--- src/rtl/button_conditioner.sv ---
// -----------------------------------------------------------------------------
// button_conditioner
//
// Conditions raw board push-buttons for the Game-of-Life top level. Each button
// goes through: polarity normalisation -> 2-flop synchroniser -> debouncer ->
// registered edge detector -> auto-repeat FSM. A held direction key therefore
// produces one fire pulse on press, one after REPEAT_DELAY cycles, then one
// every REPEAT_RATE cycles until release. Buttons are fully independent.
//
// Ports:
//   clk          system clock
//   rst          asynchronous reset, active low
//   btn_raw      raw asynchronous button pins
//   btn_level    debounced stable level, 1 = pressed
//   btn_press    one-cycle pulse when btn_level rises (aligned with btn_level)
//   btn_release  one-cycle pulse when btn_level falls (aligned with btn_level)
//   btn_fire     press pulse plus auto-repeat ticks (repeat-masked bits only)
//   fsm_state    debug view of the repeat FSM, 2 bits per button
//                (0 = IDLE, 1 = DELAY, 2 = REPEAT)
// -----------------------------------------------------------------------------
module button_conditioner #(
  parameter int               N_BTN           = 6,
  parameter int               DEBOUNCE_CYCLES = 500000,
  parameter int               REPEAT_DELAY    = 25000000,
  parameter int               REPEAT_RATE     = 5000000,
  parameter logic [N_BTN-1:0] REPEAT_MASK     = N_BTN'(6'b001111),
  parameter bit               ACTIVE_LOW      = 1'b0,
  parameter int               CNT_W           = 32
) (
  input  logic                 clk,
  input  logic                 rst,
  input  logic [N_BTN-1:0]     btn_raw,
  output logic [N_BTN-1:0]     btn_level,
  output logic [N_BTN-1:0]     btn_press,
  output logic [N_BTN-1:0]     btn_release,
  output logic [N_BTN-1:0]     btn_fire,
  output logic [2*N_BTN-1:0]   fsm_state
);

  typedef enum logic [1:0] {
    IDLE   = 2'd0,
    DELAY  = 2'd1,
    REPEAT = 2'd2
  } rep_state_t;

  // Terminal counts; counters restart at 0 so a count of N needs N-1.
  localparam logic [CNT_W-1:0] D_TERM  = CNT_W'(DEBOUNCE_CYCLES - 1);
  localparam logic [CNT_W-1:0] RD_TERM = CNT_W'(REPEAT_DELAY - 1);
  localparam logic [CNT_W-1:0] RR_TERM = CNT_W'(REPEAT_RATE - 1);

  // ---------------------------------------------------------------------------
  // Polarity normalisation and synchroniser. Inverting before the flops means
  // the all-zero reset value always reads as "released".
  // ---------------------------------------------------------------------------
  logic [N_BTN-1:0] norm;
  logic [N_BTN-1:0] sync1;
  logic [N_BTN-1:0] sync2;

  assign norm = ACTIVE_LOW ? ~btn_raw : btn_raw;

  always_ff @(posedge clk or negedge rst) begin
    if (!rst) begin
      sync1 <= '0;
      sync2 <= '0;
    end else begin
      sync1 <= norm;
      sync2 <= sync1;
    end
  end

  // ---------------------------------------------------------------------------
  // Debouncer. The counter runs only while the synchronised input disagrees
  // with the stable level; any agreement clears it. rise/fall mark the cycle
  // in which the stable level is about to change.
  // ---------------------------------------------------------------------------
  logic [CNT_W-1:0] dcnt_q [N_BTN];
  logic [CNT_W-1:0] dcnt_d [N_BTN];
  logic [N_BTN-1:0] level_d;
  logic [N_BTN-1:0] rise;
  logic [N_BTN-1:0] fall;

  always_comb begin
    level_d = btn_level;
    rise    = '0;
    fall    = '0;
    for (int i = 0; i < N_BTN; i++) begin
      dcnt_d[i] = '0;
      if (sync2[i] != btn_level[i]) begin
        if (dcnt_q[i] == D_TERM) begin
          level_d[i] = sync2[i];
          rise[i]    = sync2[i];
          fall[i]    = ~sync2[i];
        end else begin
          dcnt_d[i] = dcnt_q[i] + CNT_W'(1);
        end
      end
    end
  end

  // Press/release are registered alongside the level so all three line up.
  always_ff @(posedge clk or negedge rst) begin
    if (!rst) begin
      for (int i = 0; i < N_BTN; i++) dcnt_q[i] <= '0;
      btn_level   <= '0;
      btn_press   <= '0;
      btn_release <= '0;
    end else begin
      for (int i = 0; i < N_BTN; i++) dcnt_q[i] <= dcnt_d[i];
      btn_level   <= level_d;
      btn_press   <= rise;
      btn_release <= fall;
    end
  end

  // ---------------------------------------------------------------------------
  // Auto-repeat FSM: state register / next-state / outputs.
  // ---------------------------------------------------------------------------
  rep_state_t       state_q [N_BTN];
  rep_state_t       state_d [N_BTN];
  logic [CNT_W-1:0] rcnt_q  [N_BTN];
  logic [CNT_W-1:0] rcnt_d  [N_BTN];
  logic [N_BTN-1:0] fire_d;

  always_ff @(posedge clk or negedge rst) begin
    if (!rst) begin
      for (int i = 0; i < N_BTN; i++) begin
        state_q[i] <= IDLE;
        rcnt_q[i]  <= '0;
      end
      btn_fire <= '0;
    end else begin
      for (int i = 0; i < N_BTN; i++) begin
        state_q[i] <= state_d[i];
        rcnt_q[i]  <= rcnt_d[i];
      end
      btn_fire <= fire_d;
    end
  end

  always_comb begin
    for (int i = 0; i < N_BTN; i++) begin
      state_d[i] = state_q[i];
      case (state_q[i])
        IDLE:    if (rise[i] && REPEAT_MASK[i]) state_d[i] = DELAY;
        DELAY:   if (fall[i]) state_d[i] = IDLE;
                 else if (rcnt_q[i] == RD_TERM) state_d[i] = REPEAT;
        REPEAT:  if (fall[i]) state_d[i] = IDLE;
        default: state_d[i] = IDLE;
      endcase
    end
  end

  // A release always wins over a coinciding terminal count: no pulse then.
  always_comb begin
    fire_d = '0;
    for (int i = 0; i < N_BTN; i++) begin
      rcnt_d[i] = '0;
      case (state_q[i])
        IDLE: fire_d[i] = rise[i];
        DELAY: begin
          if (!fall[i]) begin
            if (rcnt_q[i] == RD_TERM) fire_d[i] = 1'b1;
            else rcnt_d[i] = rcnt_q[i] + CNT_W'(1);
          end
        end
        REPEAT: begin
          if (!fall[i]) begin
            if (rcnt_q[i] == RR_TERM) fire_d[i] = 1'b1;
            else rcnt_d[i] = rcnt_q[i] + CNT_W'(1);
          end
        end
        default: fire_d[i] = 1'b0;
      endcase
    end
  end

  always_comb begin
    fsm_state = '0;
    for (int i = 0; i < N_BTN; i++) fsm_state[2*i +: 2] = state_q[i];
  end

endmodule

--- config.mk ---
export PLATFORM = ihp-sg13g2
export DESIGN_NAME = button_conditioner
export DESIGN_NICKNAME = d
export VERILOG_FILES = /design/src/rtl/button_conditioner.sv
export SDC_FILE = /design/constraint.sdc
export NUM_CORES = 1
export LEC_CHECK = 0
export BUFFER_PORTS_ARGS = -buffer_cell sg13g2_buf_2
export CAP_MARGIN = 20
export CORE_MARGIN = 20
export CORE_UTILIZATION = 60
export CTS_CLUSTER_DIAMETER = 200
export DETAILED_ROUTE_END_ITERATION = 16
export PLACE_DENSITY = 0.8
export RECOVER_POWER = 50
export SLEW_MARGIN = 10
export SYNTH_ARGS = -nofsm -noshare
export SYNTH_HDL_FRONTEND = slang
export SYNTH_SLANG_ARGS = --single-unit
--- constraint.sdc ---
create_clock -name clk -period 1.9 [get_ports clk]
set_input_delay 0.38 -clock clk [delete_from_list [all_inputs] [get_ports clk]]
set_output_delay 0.38 -clock clk [all_outputs]
set_load 0.05 [all_outputs]
--- ihp-sg13g2_excerpts/config.mk ---
# From ihp-sg13g2/config.mk (excerpt)
# A value set with ?= is a default, which the design's own settings replace.
export DONT_USE_CELLS += \
sg13g2_lgcp_1 \
sg13g2_sighold \
sg13g2_slgcp_1 \
sg13g2_dfrbp_2
export MIN_ROUTING_LAYER    ?= Metal2
export MAX_ROUTING_LAYER    ?= Metal5
--- ihp-sg13g2_excerpts/tech.lef ---
# From ihp-sg13g2/lef/sg13g2_tech.lef (excerpt)
LAYER Metal1
  TYPE ROUTING ;
  DIRECTION HORIZONTAL ;
  PITCH 0.42 ;
  WIDTH 0.16 ;
END Metal1
LAYER Metal2
  TYPE ROUTING ;
  DIRECTION VERTICAL ;
  PITCH 0.48 ;
  WIDTH 0.20 ;
END Metal2
LAYER Metal3
  TYPE ROUTING ;
  DIRECTION HORIZONTAL ;
  PITCH 0.42 ;
  WIDTH 0.20 ;
END Metal3
LAYER Metal4
  TYPE ROUTING ;
  DIRECTION VERTICAL ;
  PITCH 0.48 ;
  WIDTH 0.20 ;
END Metal4
LAYER Metal5
  TYPE ROUTING ;
  DIRECTION HORIZONTAL ;
  PITCH 0.42 ;
  WIDTH 0.20 ;
END Metal5
# From ihp-sg13g2/lef/sg13g2_stdcell.lef (excerpt)
SITE CoreSite
  CLASS CORE ;
  SIZE 0.48 BY 3.78 ;
END CoreSite
--- ihp-sg13g2_excerpts/setRC.tcl ---
# From ihp-sg13g2/setRC.tcl (excerpt)
# kohm/um and pF/um, for estimates until the routed wires are extracted.
set_layer_rc -layer Metal2 -resistance 2.53519E-03 -capacitance 1.69121E-04
set_layer_rc -layer Metal3 -resistance 1.54329E-03 -capacitance 1.82832E-04
set_layer_rc -layer Metal4 -resistance 6.31424E-04 -capacitance 1.66454E-04
set_layer_rc -layer Metal5 -resistance 6.84051E-04 -capacitance 8.57431E-05
set_wire_rc -signal -resistance 2.07259E-03 -capacitance 1.73072E-04
set_wire_rc -clock -resistance 2.48603E-03 -capacitance 1.44812E-04
--- ihp-sg13g2_excerpts/cells.lib ---
/* An excerpt, not the whole library; the values are those that the flow read. Cells: for some kinds
   of gate, the type with the most instances after synthesis of the first run. It also covers part
   of the worst setup path after layout of the first run. Delay tables are given for some arcs of
   that path, cut to the rows and columns near its slews and loads. Of an arc's conditions, only
   those that set its delay on the path are kept. Further tables are examples, with their first few
   index points only. Other cells, attributes and tables are omitted. */
/* ihp-sg13g2/lib/sg13g2_stdcell_typ_1p20V_25C.lib */
library (sg13g2_stdcell_typ_1p20V_25C) {
  delay_model : table_lookup;
  capacitive_load_unit (1,pf);
  leakage_power_unit : "1pW";
  time_unit : "1ns";
  voltage_unit : "1V";
  nom_temperature : 25;
  nom_voltage : 1.2;
  operating_conditions (sg13g2_stdcell_typ_1p20V_25C) {
    process : 1;
    temperature : 25;
    voltage : 1.2;
  }
  power_lut_template (POWER_7x7ds1) {
    variable_1 : input_transition_time;
    variable_2 : total_output_net_capacitance;
  }
  lu_table_template (TIMING_DELAY_7x7ds1) {
    variable_1 : input_net_transition;
    variable_2 : total_output_net_capacitance;
  }
  power_lut_template (passive_POWER_7x1ds1) {
    variable_1 : input_transition_time;
  }
  cell (sg13g2_buf_1) {
    area : 7.2576;
    cell_leakage_power : 110.317;
    pin (X) {
      direction : "output";
      function : "A";
      timing () {
        related_pin : "A";
        timing_sense : positive_unate;
        timing_type : combinational;
        cell_rise (TIMING_DELAY_7x7ds1) {
          index_1 ("0.0966, 0.174, 0.3294");
          index_2 ("0.0234, 0.039");
          values ( \
            "0.149228, 0.192875", \
            "0.170779, 0.214343", \
            "0.202704, 0.246186" \
          );
        }
      }
    }
    pin (A) {
      direction : "input";
      capacitance : 0.00226339;
    }
  }
  cell (sg13g2_dfrbpq_1) {
    area : 48.9888;
    cell_leakage_power : 510.516;
    pin (Q) {
      direction : "output";
      function : "IQ";
      timing () {
        related_pin : "CLK";
        timing_sense : non_unate;
        timing_type : rising_edge;
        cell_rise (TIMING_DELAY_7x7ds1) {
          index_1 ("0.0186, 0.0966");
          index_2 ("0.001, 0.0234, 0.039");
          values ( \
            "0.156312, 0.221556, 0.264872", \
            "0.193883, 0.259702, 0.303134" \
          );
        }
      }
    }
    pin (CLK) {
      direction : "input";
      capacitance : 0.00276968;
      internal_power () {
        rise_power (passive_POWER_7x1ds1) {
          index_1 ("0.0186, 0.0966");
          values ( \
            "0.0110468, 0.0106605" \
          );
        }
      }
    }
    pin (D) {
      direction : "input";
      capacitance : 0.00141962;
    }
    pin (RESET_B) {
      direction : "input";
      capacitance : 0.00508666;
    }
    ff (IQ,IQN) {
      clear : "RESET_B'";
      clocked_on : "CLK";
      next_state : "D";
    }
  }
  cell (sg13g2_nand4_1) {
    area : 10.8864;
    pin (Y) {
      direction : "output";
      function : "!(A*B*C*D)";
      timing () {
        related_pin : "B";
        timing_sense : negative_unate;
        timing_type : combinational;
        cell_fall (TIMING_DELAY_7x7ds1) {
          index_1 ("0.0186, 0.0966, 0.174, 0.3294");
          index_2 ("0.001, 0.0234");
          values ( \
            "0.0712232, 0.249198", \
            "0.0971045, 0.281225", \
            "0.115536, 0.311595", \
            "0.142168, 0.366828" \
          );
        }
      }
      timing () {
        related_pin : "C";
        timing_sense : negative_unate;
        timing_type : combinational;
        cell_fall (TIMING_DELAY_7x7ds1) {
          index_1 ("0.0186, 0.0966, 0.174, 0.3294");
          index_2 ("0.001, 0.0234");
          values ( \
            "0.0791897, 0.257114", \
            "0.10484, 0.287102", \
            "0.122763, 0.31317", \
            "0.149237, 0.359991" \
          );
        }
      }
    }
    pin (A) {
      direction : "input";
      capacitance : 0.00287103;
    }
    pin (B) {
      direction : "input";
      capacitance : 0.00301034;
    }
    pin (C) {
      direction : "input";
      capacitance : 0.00302907;
    }
    pin (D) {
      direction : "input";
      capacitance : 0.00299934;
    }
  }
  cell (sg13g2_nor2_1) {
    area : 7.2576;
    cell_leakage_power : 82.9235;
    pin (Y) {
      direction : "output";
      function : "!(A+B)";
      timing () {
        related_pin : "B";
        timing_sense : negative_unate;
        timing_type : combinational;
        cell_rise (TIMING_DELAY_7x7ds1) {
          index_1 ("0.0186, 0.0966");
          index_2 ("0.001, 0.0234, 0.039");
          values ( \
            "0.0354437, 0.167884, 0.257977", \
            "0.0583183, 0.203188, 0.293381" \
          );
        }
      }
    }
    pin (A) {
      direction : "input";
      capacitance : 0.00304068;
    }
    pin (B) {
      direction : "input";
      capacitance : 0.00291906;
    }
  }
  cell (sg13g2_xor2_1) {
    area : 14.5152;
    cell_leakage_power : 184.817;
    pin (X) {
      direction : "output";
      function : "(A^B)";
      timing () {
        related_pin : "B";
        timing_sense : positive_unate;
        timing_type : combinational;
        when : "!A";
        cell_fall (TIMING_DELAY_7x7ds1) {
          index_1 ("0.0966, 0.174");
          index_2 ("0.001, 0.0234, 0.039");
          values ( \
            "0.112178, 0.174534, 0.210026", \
            "0.133433, 0.197358, 0.233275" \
          );
        }
      }
      internal_power () {
        related_pin : "B";
        rise_power (POWER_7x7ds1) {
          index_1 ("0.0186, 0.0966");
          index_2 ("0.001, 0.0234, 0.039");
          values ( \
            "0.00742155, 0.00698425, 0.00675817", \
            "0.00669373, 0.00663575, 0.00648968" \
          );
        }
      }
    }
    pin (A) {
      direction : "input";
      capacitance : 0.00574527;
    }
    pin (B) {
      direction : "input";
      capacitance : 0.00513561;
    }
  }
}
## Word level (Yosys, flattened, before mapping)

Cells that the tools add are included.

- Bits in registers: 432
- Bits of input ports: 8
- Output and inout port bits: 36
- Word-level logic and storage cells: 243

- Add/subtract/negate cells: 12
- Equal/unequal tests: 52
- Muxes and demuxes: 124
- Bitwise operators: 8
- Reduce and logical (&&, ||, !) cells: 18

Operators with widths:

| kind | number |
|---|---|
| 32-bit two-way mux | 36 |
| 32-bit by 1-bit adder with 32-bit output, second input constant | 12 |
| 32-bit one-hot mux with 2 select lines | 6 |
| 32-bit by 19-bit == test with 1-bit output, second input constant | 6 |
| 32-bit by 23-bit == test with 1-bit output, second input constant | 6 |
| 32-bit by 25-bit == test with 1-bit output, second input constant | 6 |
| 1-bit two-way mux | 48 |
| 2-bit two-way mux | 22 |
| 2-bit one-hot mux with 3 select lines | 6 |
| 2-bit != test, second input constant | 10 |
| 3-bit != test, second input constant | 6 |
| 1-bit one-hot mux with 3 select lines | 6 |
| 3-bit AND reduction | 6 |
| 2-bit by 1-bit == test with 1-bit output, second input constant | 6 |
| 2-bit == test, second input constant | 6 |
| 2-bit zero test | 6 |
| 2-bit AND reduction | 6 |
| 1-bit NOT | 8 |
| 1-bit != test | 6 |

## Longest topological paths before layout

Gate-level depths: netlist of the first run.

- Depth after elaboration: 5
- Mapped depth: 11

## Worst setup path after synthesis of the first run

OpenSTA, ideal clock, no wires.

- Path kind: reg-to-reg
- Start: register dcnt_q[1] (netlist name)
- End: register dcnt_q[31] (netlist name)
- Data arrival time: 1.217 ns
- Path slack: 0.557 ns
- Cell stages (with the launch flop): 10
- Buffers on the path: 4
- Cell sequence: dfrbpq_1 -> buf_1 -> nand4_1 -> buf_1 -> or4_1 -> buf_2 -> or3_1 -> buf_2 -> or3_1 -> a21oi_1

RTL lines:

| item | RTL line | text |
|---|---|---|
| start, declared | 76 | `logic [CNT_W-1:0] dcnt_q [N_BTN];` |

## The excerpt's cells in the synthesized netlist of the first run

Instances and area:

| cell type | number | area (um^2) |
|---|---|---|
| dfrbpq_1 | 362 | 17,733.9 |
| nor2_1 | 309 | 2,242.6 |
| buf_1 | 245 | 1,778.1 |
| xor2_1 | 157 | 2,278.9 |
| nand4_1 | 142 | 1,545.9 |
| types not in the excerpt (27) | 977 | 10,318.3 |
| all cells | 2,192 | 35,897.8 |

## Cell delays on the worst setup path of the routed design of the first run

With extracted wires. A load is pins plus wire; the timer also models wire resistance, so a delay can differ from the table's value at that load.

- Path kind: reg-to-reg
- Clock arrival at the launching flip-flop: 0.3169 ns

Arc by arc:

| cell type | pins | edge in and out | input wire delay (ns) | input slew (ns) | load (pF) | arc delay (ns) |
|---|---|---|---|---|---|---|
| dfrbpq_1 | CLK -> Q | rise -> rise | 0.0000 | 0.0264 | 0.0308 | 0.2457 |
| nand4_1 | B -> Y | rise -> fall | 0.0004 | 0.1303 | 0.0188 | 0.2550 |
| nor4_2 | B -> Y | fall -> rise | 0.0003 | 0.2373 | 0.0266 | 0.3178 |
| buf_1 | A -> X | rise -> rise | 0.0008 | 0.2803 | 0.0299 | 0.2105 |
| buf_1 | A -> X | rise -> rise | 0.0003 | 0.1288 | 0.0266 | 0.1669 |
| nand4_1 | C -> Y | rise -> fall | 0.0004 | 0.1147 | 0.0076 | 0.1635 |
| xor2_1 | B -> X | fall -> fall | 0.0001 | 0.1322 | 0.0046 | 0.1321 |
| nor2_1 | B -> Y | fall -> rise | 0.0000 | 0.0654 | 0.0022 | 0.0568 |

- Data arrival time: 1.8676 ns
- Required time: 2.0970 ns
- Path slack: 0.2294 ns

==> impl_metrics.json, run 1 <==
{
  "status": "completed",
  "crit_path_start_kind": "flip-flop",
  "slowest_delay_ns": 0.32,
  "p_leak_nw": 1610,
  "dp_hpwl_um": 37400,
  "synthCells": 2192,
  "core-area_um2": 59100,
  "tns_ns": 0,
  "setup_viol": 0,
  "vdd_drop_max_uv": 6860,
  "synthTopCellsByArea": "dfrbpq_1 49%, xor2_1 6.3%, nor2_1 6.2%",
  "syn2layout_area_growth_pct": 2.16,
  "clockPowerShare_pct": 36.9,
  "cp-endpoint": "dcnt_q[178]$_DFF_PN0_",
  "max-clock-path-buffers": 3,
  "num_io_pins": 44,
  "final_nets": 2078,
  "synth_area_per_cell_um2": 16.4,
  "ys_seq_elements": 362,
  "ff2ff_path_depth": 7,
  "endpoint_kind": "flip-flop",
  "initial_utilization_pct": 60.7,
  "reg2reg_from": "dcnt_q[165]$_DFF_PN0_",
  "maxCapViolCount": 0,
  "drv_fanout": 0,
  "n_tap_cell": 0,
  "hold_viol": 0,
  "share_comb_of_total_power_pct": 1.3,
  "relSlewSlack_pct": 79.7,
  "cts.sinks": 362,
  "grtUsageTotal_pct": 8.21,
  "synth_area_um2": 35900,
  "synth_comb_area_leader": "simple AND/OR/NAND/NOR gates",
  "final_design_area_no_fill_um2": 36700,
  "routabilityCongestion": 0.478,
  "placed_area_um2": 34300,
  "skew_ns": 0.0144,
  "hp-class": "in -> reg",
  "clkTransAtPathRegs_ns": 0.03,
  "slowest_stage": "nor4_2",
  "drtIter0Drc": 775,
  "clock.fmax_mhz": 599,
  "synth_top_area_share_pct": 49.4,
  "cp_max_fo": 6,
  "postCtsSetupBuffers": 0,
  "wl_um": 51400,
  "drv_slew": 0,
  "cts_made_buffers": 55,
  "cts_tree": "done",
  "dr.pass1.iters": 5,
  "grt.overflow.total": 0,
  "fillers": 2843,
  "root_buffer": "buf_8",
  "p_per_area_nw_per_um2": 458,
  "htreeDepth": 3,
  "antenna_found_initial": 0,
  "power_switching_mw": 2.33,
  "wl_per_cell_um": 24.8,
  "yosysMostFrequentCell": "dfrbpq_1",
  "critPathArrivalTime_ns": 1.87,
  "dr_wl_metal4_um": 1550,
  "p_int_mw": 14.5,
  "detail-route-antenna-nets": 0,
  "ys_dominant_reg_cell": "dfrbpq_1",
  "drive_gt1_share_pct": 5.26,
  "cp.required_ns": 2.10,
  "dieArea_um2": 81000,
  "die_w_um": 285,
  "rrSetupSlack_ns": 0.23,
  "synth-simple-area-share_pct": 28.0,
  "vias_per_cell": 6.75,
  "crit_path_start": "dcnt_q[165]$_DFF_PN0_",
  "p_seq_share_pct": 61.8,
  "worst_pin_slew_ns": 0.509,
  "grt_max_degree": 9,
  "grt_first_pass_wirelength_um": 85200,
  "vias": 14000,
  "worstPathCellList": "nand4_1, nor4_2, buf_1, buf_1, nand4_1, xor2_1, nor2_1",
  "n_antenna_cell": 0,
  "io_buffers": 39,
  "rows": 64,
  "swShare_pct": 13.9,
  "drc": 0,
  "ys_warn_count": 1,
  "synthXorXnorAreaFrac_pct": 11.5,
  "rsz0062_at_grt": "false",
  "synth_top_area_cell": "dfrbpq_1",
  "synth_common_cells": "362 x dfrbpq_1, 309 x nor2_1, 245 x buf_1",
  "r2r-end": "dcnt_q[178]$_DFF_PN0_",
  "min_period_ns": 1.67,
  "synth_compound_area_share_pct": 2.00,
  "power_mw": 16.8,
  "wl_metal3_um": 21400,
  "die_y_um": 285,
  "yosysSeqAreaShare_pct": 49.4,
  "synth_mux_area_share_pct": 0.152,
  "finalCritPeriodShare_pct": 87.9,
  "metal2_length_um": 28400,
  "insertion_delay_ns": 0.33,
  "grt_pass1_vias": 13900,
  "synth_cell_types": 32,
  "path_class": "reg -> reg"
}
## cell families (layout without fill, tap and decap cells)
group | after synthesis | after routing
and+or+nand+nor | 1076 | 1076
xor gates and xnor gates | 285 | 285
AOI/OAI and AO/OA | 72 | 72
DFF | 362 | 362
muxes | 3 | 3
other | 1 | 4
buffers and inverters | 393 | 269
## power groups by stage
stage | Sequential (mW) | Combinational [mW] | Clock, mW
6_report | 10.4 | 0.217 | 6.21
2_1_floorplan | 10.5 | 0.112 | 0
3_5_place_dp | 10.5 | 0.228 | 0
4_1_cts | 10.4 | 0.230 | 6.28
3_3_place_gp | 10.5 | 0.221 | 0
5_1_grt | 10.4 | 0.243 | 6.54
## cells in the final DEF (no fill, tap or decap), drive strengths merged, types with 6 or more instances in the layout
master and instances:
dfrbpq 362, nand3 111, and3 18, nor2 309, nand2b 15, nor3 80, and2 54, xor2 157
buf 224, nand4 142, a21o 7, inv 45, nor2b 31, or4 24, nor4 94, o21ai 28
nand2 113, and4 36, or3 24, or2 22, a21oi 27, xnor2 128, a221oi 6
## per-layer routing
layer / part of all wire, % / track usage, % / vias to the layer above
Metal4: 3.0 / 0.0428 / 0
Metal1: - / - / 7303
Metal2: 55 / 21.4 / 6348
Metal5: 0 / 0 / -
Metal3: 42 / 12.4 / 327
## state kept, by name (all words and copies together) (netlist names)
register,flops
sync2,6
btn_press,4
btn_level,6
rcnt_q,128
dcnt_q,192
btn_fire,6
fsm_state,8
sync1,6
btn_release,6
## what timing repair did
action	4_1_cts	5_1_grt
resized for setup	0	1
endpoints found under the setup margin	0	12
hold endpoints to repair	0	0
hold buffers	0	0
## worst min-delay path by stage
stage | start | endpoint | depth (start not counted)
global placement | sync1[5]$_DFF_PN0_ | sync2[5]$_DFF_PN0_ | 0
global route | btn_raw[1] | sync1[1]$_DFF_PN0_ | 1
detailed placement | sync1[5]$_DFF_PN0_ | sync2[5]$_DFF_PN0_ | 0
finish | btn_raw[1] | sync1[1]$_DFF_PN0_ | 1
floorplan | sync1[0]$_DFF_PN0_ | sync2[0]$_DFF_PN0_ | 0
CTS | btn_raw[1] | sync1[1]$_DFF_PN0_ | 1
## per-stage QoR
| stage | hold WS (ns) | worst slack, ns | util [%] | std cells |
|---|---|---|---|---|
| floorplan | 0.184 | 0.557 | - | 2195 |
| global placement | 0.185 | 0.215 | 58.0 | 2012 |
| detailed placement | 0.184 | 0.108 | 58.0 | 2013 |
| CTS | 0.107 | 0.0916 | 62.2 | 2071 |
| global route | 0.0848 | 0.0975 | 62.0 | 2071 |
| finish | 0.141 | 0.229 | 62.0 | 2071 |
## final cells by class
type | instances | area (um2) | area share (%)
tie | 4 | 29.0 | 0.0792
multi-input combinational | 1436 | 15000 | 40.8
sequential | 362 | 17700 | 48.4
timing repair buffer | 166 | 1270 | 3.47
inverter | 45 | 245 | 0.668
clock buffer | 58 | 2430 | 6.64
## worst max-delay path, delay by kind of cell, from the launching register on
family        cells  cell delay (ns)
xor+xnor          1             0.13
buf+inv           2             0.38
flops             1             0.25
simple gates      4             0.80
Note: power is estimated with default switching activity, not from simulation.
==> run 2: changes to the inputs <==
==> constraint.sdc (replaced) <==
create_clock -name clk -period 1.9 [get_ports clk]
set_input_delay 0.285 -clock clk [delete_from_list [all_inputs] [get_ports clk]]
set_output_delay 0.285 -clock clk [all_outputs]
set_load 0.05 [all_outputs]
==> run 2 against run 1 <==
Effect of this change:
- clock skew down 0.0040 ns
- via count rose by 0.34%
- sequential cell count unchanged
- global-route usage is 0.064 points lower
- critical path type unchanged
- largest power group unchanged
- highest routed layer is now Metal5
==> impl_metrics.json, run 2 (synthesis results as in run 1) <==
{
  "max-clock-path-buffers": 3,
  "die_w_um": 285,
  "mostFrequentLayoutCell": "dfrbpq_1",
  "fillers": 2848,
  "dp_hpwl_um": 36800,
  "drive_gt1_share_pct": 5.01,
  "grtUsageTotal_pct": 8.15,
  "vias_per_cell": 6.76,
  "grt.overflow.total": 0,
  "crit_path_start_kind": "flip-flop",
  "ctsResizeCount": 0,
  "hold_viol": 0,
  "slowest_delay_ns": 0.40,
  "status": "completed",
  "num_io_pins": 44,
  "final_nets": 2081,
  "finalCritPeriodShare_pct": 93.7,
  "worst_pin_slew_ns": 0.472,
  "cp.required_ns": 2.10,
  "n_antenna_cell": 0,
  "drc": 0,
  "hp-class": "in -> reg",
  "clock.fmax_mhz": 562,
  "io_buffers": 39,
  "holdBufCountCts": 0,
  "drv_fanout": 0,
  "detail-route-antenna-nets": 0,
  "root_buffer": "buf_8",
  "wl_per_cell_um": 24.6,
  "p_per_area_nw_per_um2": 459,
  "clkTransAtPathRegs_ns": 0.03,
  "endpoint_kind": "flip-flop",
  "dieArea_um2": 81000,
  "p_leak_nw": 1600,
  "drv_slew": 0,
  "insertion_delay_ns": 0.32,
  "tns_ns": 0,
  "path_delay_family": "simple AND/OR/NAND/NOR gates",
  "skew_ns": 0.0104,
  "path_class": "reg -> reg",
  "min_period_ns": 1.78,
  "final_design_area_no_fill_um2": 36700,
  "rows": 64,
  "grt_max_degree": 9,
  "rrSetupSlack_ns": 0.12,
  "vias": 14000,
  "antenna_found_initial": 0,
  "dr.pass1.iters": 5,
  "worstPathCellList": "and4_1, nand4_1, nor4_1, a21o_1, buf_1, nor2_1",
  "setup_viol": 0,
  "drtIter0Drc": 863,
  "top_register": "dcnt_q",
  "n_tap_cell": 0,
  "grt_first_pass_wirelength_um": 84400,
  "cp_max_fo": 8,
  "slowest_stage": "nor4_1",
  "largest_reg_flops": 192,
  "power_mw": 16.8,
  "routabilityCongestion": 0.479,
  "fin_util_pct": 62.1,
  "mostFrequentLayoutCells": "362 x dfrbpq_1, 309 x nor2_1, 157 x xor2_1, 142 x nand4_1, 135 x buf_1",
  "wl_um": 51000,
  "holdWs_ns": 0.0516,
  "rsz0062_at_grt": "false",
  "postCtsSetupBuffers": 0,
  "relSlewSlack_pct": 81.2,
  "cts.sinks": 362,
  "vdd_drop_max_uv": 10200,
  "core-area_um2": 59100,
  "cts_tree": "done",
  "maxCapViolCount": 0,
  "crit_buf_inv": 1,
  "htreeDepth": 3,
  "cts_made_buffers": 55,
  "critPathArrivalTime_ns": 1.98,
  "grt_pass1_vias": 13800,
  "placed_area_um2": 34300,
  "syn2layout_area_growth_pct": 2.17,
  "die_y_um": 285,
  "initial_utilization_pct": 60.7
}
==> run 2: cell count changes in the layout (fill, tap and decap cells not counted) <==
cell | before | now
buf_2 | 38 | 34
nor4_1 | 83 | 84
nor4_2 | 11 | 10
buf_1 | 128 | 135
==> run 2: final cells by class <==
cell class | count | area [um2] | share of cell area [%]
Timing Repair Buffer | 169 | 1290 | 3.51
Multi-Input combinational cell | 1436 | 14900 | 40.8
Clock buffer | 58 | 2430 | 6.64
Inverter | 45 | 245 | 0.668
Sequential cell | 362 | 17700 | 48.4
Tie cell | 4 | 29.0 | 0.0791
==> run 2: stage by stage <==
stage | instances | worst slack [ns]
global placement | 2016 | 0.208
finish | 2074 | 0.119
detailed placement | 2016 | 0.131
global route | 2074 | 0.00286
floorplan | 2195 | 0.557
CTS | 2074 | 0.124
==> run 2: final timing paths <==
check / from / endpoint / cells past startpoint
setup / recovery: dcnt_q[64]$_DFF_PN0_ / rcnt_q[67]$_DFF_PN0_ / 6
hold / removal: btn_raw[1] / sync1[1]$_DFF_PN0_ / 1
setup reg to reg: dcnt_q[64]$_DFF_PN0_ / rcnt_q[67]$_DFF_PN0_ / 6
hold reg to reg: sync1[4]$_DFF_PN0_ / sync2[4]$_DFF_PN0_ / 0
max in group asynchronous: rst / rcnt_q[182]$_DFF_PN0_ / 5
min in group asynchronous: rst / rcnt_q[69]$_DFF_PN0_ / 2
==> run 2: per-layer routing <==
metal | wire (um) | up-vias | part of all wire [%] | track usage [%]
Metal1 | - | 7297 | - | -
Metal2 | 28300 | 6432 | 55 | 21.3
Metal3 | 21300 | 293 | 42 | 12.3
Metal4 | 1380 | 3 | 2.7 | 0.0214
Metal5 | 40 | - | 0.078 | 0
==> run 2: power breakdown <==
part,switching [mW],internal [mW]
clock network,2.14,4.07
logic,0.164,0.0528
registers,0.0298,10.4
total,2.33,14.5
==> run 3: changes to the inputs <==
--- a/config.mk
+++ b/config.mk
@@ -11,7 +11,7 @@
 export CORE_UTILIZATION = 60
 export CTS_CLUSTER_DIAMETER = 200
 export DETAILED_ROUTE_END_ITERATION = 16
-export PLACE_DENSITY = 0.8
+export PLACE_DENSITY = 0.83
 export RECOVER_POWER = 50
 export SLEW_MARGIN = 10
 export SYNTH_ARGS = -nofsm -noshare
==> run 3 against run 2 <==
Effect of this change:
- sequential share of layout area shrank 0.076 points
- die area stayed put
- cell count grew 0.34%
==> impl_metrics.json, run 3 (synthesis results as in run 1) <==
{
  "placed_cells": 2023,
  "ctsResizeCount": 0,
  "n_antenna_cell": 0,
  "crit_path_start_kind": "flip-flop",
  "dr_wl_metal4_um": 1570,
  "ff2ff_path_depth": 5,
  "clock.fmax_mhz": 585,
  "maxCapViolCount": 0,
  "cp_max_fo": 8,
  "dieArea_um2": 81000,
  "insertion_delay_ns": 0.32,
  "endpoint_kind": "flip-flop",
  "largest_reg_flops": 192,
  "metal2_length_um": 28900,
  "p_leak_nw": 1600,
  "fin_util_pct": 62.2,
  "core-area_um2": 59100,
  "path_class": "reg -> reg",
  "wl_metal3_um": 21700,
  "hp-class": "in -> reg",
  "postCtsSetupBuffers": 0,
  "routabilityCongestion": 0.478,
  "die_w_um": 285,
  "grt.overflow.total": 0,
  "critPathArrivalTime_ns": 1.90,
  "crit_path_start": "dcnt_q[165]$_DFF_PN0_",
  "drv_slew": 0,
  "htreeDepth": 3,
  "min_period_ns": 1.71,
  "grtUsagemetal2_pct": 21.9,
  "syn2layout_area_growth_pct": 2.34,
  "n_tap_cell": 0,
  "r2r-end": "dcnt_q[190]$_DFF_PN0_",
  "detail-route-antenna-nets": 0,
  "vias": 14200,
  "cp.required_ns": 2.09,
  "grtUsageTotal_pct": 8.35,
  "antenna_found_initial": 0,
  "reg2reg_from": "dcnt_q[165]$_DFF_PN0_",
  "final_nets": 2088,
  "cts_tree": "done",
  "cts_made_buffers": 55,
  "grt_pass1_vias": 14100,
  "rsz0062_at_grt": "false",
  "holdBufCountCts": 0,
  "tns_ns": 0,
  "num_io_pins": 44,
  "setup_viol": 0,
  "root_buffer": "buf_8",
  "finalCritPeriodShare_pct": 90.0,
  "wl_per_cell_um": 25.1,
  "drv_fanout": 0,
  "instances_no_fill": 2081,
  "worst_pin_slew_ns": 0.444,
  "cts.sinks": 362,
  "dp_hpwl_um": 38300,
  "top_register": "dcnt_q",
  "clkTransAtPathRegs_ns": 0.02,
  "grt_max_degree": 9,
  "mostFrequentLayoutCells": "362 x dfrbpq_1, 309 x nor2_1, 157 x xor2_1, 142 x nand4_1, 138 x buf_1",
  "vdd_drop_max_uv": 13300,
  "dr.pass1.iters": 4,
  "place_ws_ns": 0.240,
  "io_buffers": 39,
  "rrSetupSlack_ns": 0.19,
  "max-clock-path-buffers": 3,
  "p_per_area_nw_per_um2": 457,
  "die_y_um": 285,
  "hold_viol": 0,
  "metal4_usage_pct": 0.0321,
  "relSlewSlack_pct": 82.3,
  "wl_um": 52200,
  "skew_ns": 0.00847,
  "vias_per_cell": 6.81,
  "initial_utilization_pct": 60.7,
  "grt_first_pass_wirelength_um": 86500,
  "gr-usage-metal3_pct": 12.4,
  "grt.busiest_layer": "Metal2",
  "final.setup.worst_slack_ns": 0.190,
  "drive_gt1_share_pct": 5.19,
  "mostFrequentLayoutCell": "dfrbpq_1",
  "cp-endpoint": "dcnt_q[190]$_DFF_PN0_",
  "status": "completed",
  "drc": 0,
  "rows": 64,
  "drtIter0Drc": 829
}
## run 3: cell types whose count changed in the layout (fill, tap and decap cells not counted), sizes merged
cell  previous run  this run
buf            227       234
## run 3: critical path: stages, from the launching register on
cell and delay, ns:
dfrbpq_1 0.24, nand4_1 0.27, nor4_2 0.39, nand4_1 0.37
or3_1 0.22, a21oi_1 0.08
## run 3: power by group
group,switching [mW],total (mW),internal (mW)
clock network,2.12,6.19,4.07
logic,0.166,0.221,0.0551
registers,0.0301,10.4,10.4
## run 3: per-stage QoR
step                      instance area, um2  power [mW]  hold WS, ns
final                                  36700        16.8       0.0509
after global routing                   36700        17.1      0.00372
after CTS                              36800        16.9       0.0223
after detailed placement               34400        10.7        0.186
after global placement                 34400        10.7        0.184
after floorplan                        35900        10.6        0.184
## run 3: worst min path at each step
stage	cells after the start	end	start	slack (ns)
2_1_floorplan	0	sync2[0]$_DFF_PN0_	sync1[0]$_DFF_PN0_	0.18
3_3_place_gp	0	sync2[5]$_DFF_PN0_	sync1[5]$_DFF_PN0_	0.18
3_5_place_dp	0	sync2[2]$_DFF_PN0_	sync1[2]$_DFF_PN0_	0.19
4_1_cts	1	sync1[0]$_DFF_PN0_	btn_raw[0]	0.02
5_1_grt	1	sync1[0]$_DFF_PN0_	btn_raw[0]	0.004
6_report	1	sync1[1]$_DFF_PN0_	btn_raw[1]	0.05
## run 3: cell type report
class,count,area [um2]
multi-input combinational,1436,14900
fill,2864,22400
timing repair buffer,176,1350
tie,4,29.0
inverter,45,245
clock buffer,58,2430
sequential,362,17700
## run 3: metal layers
layer | vias up | part of all wire (%)
Metal1 | 7303 | -
Metal3 | 307 | 42
Metal5 | - | 0
Metal2 | 6569 | 55
Metal4 | 0 | 3.0
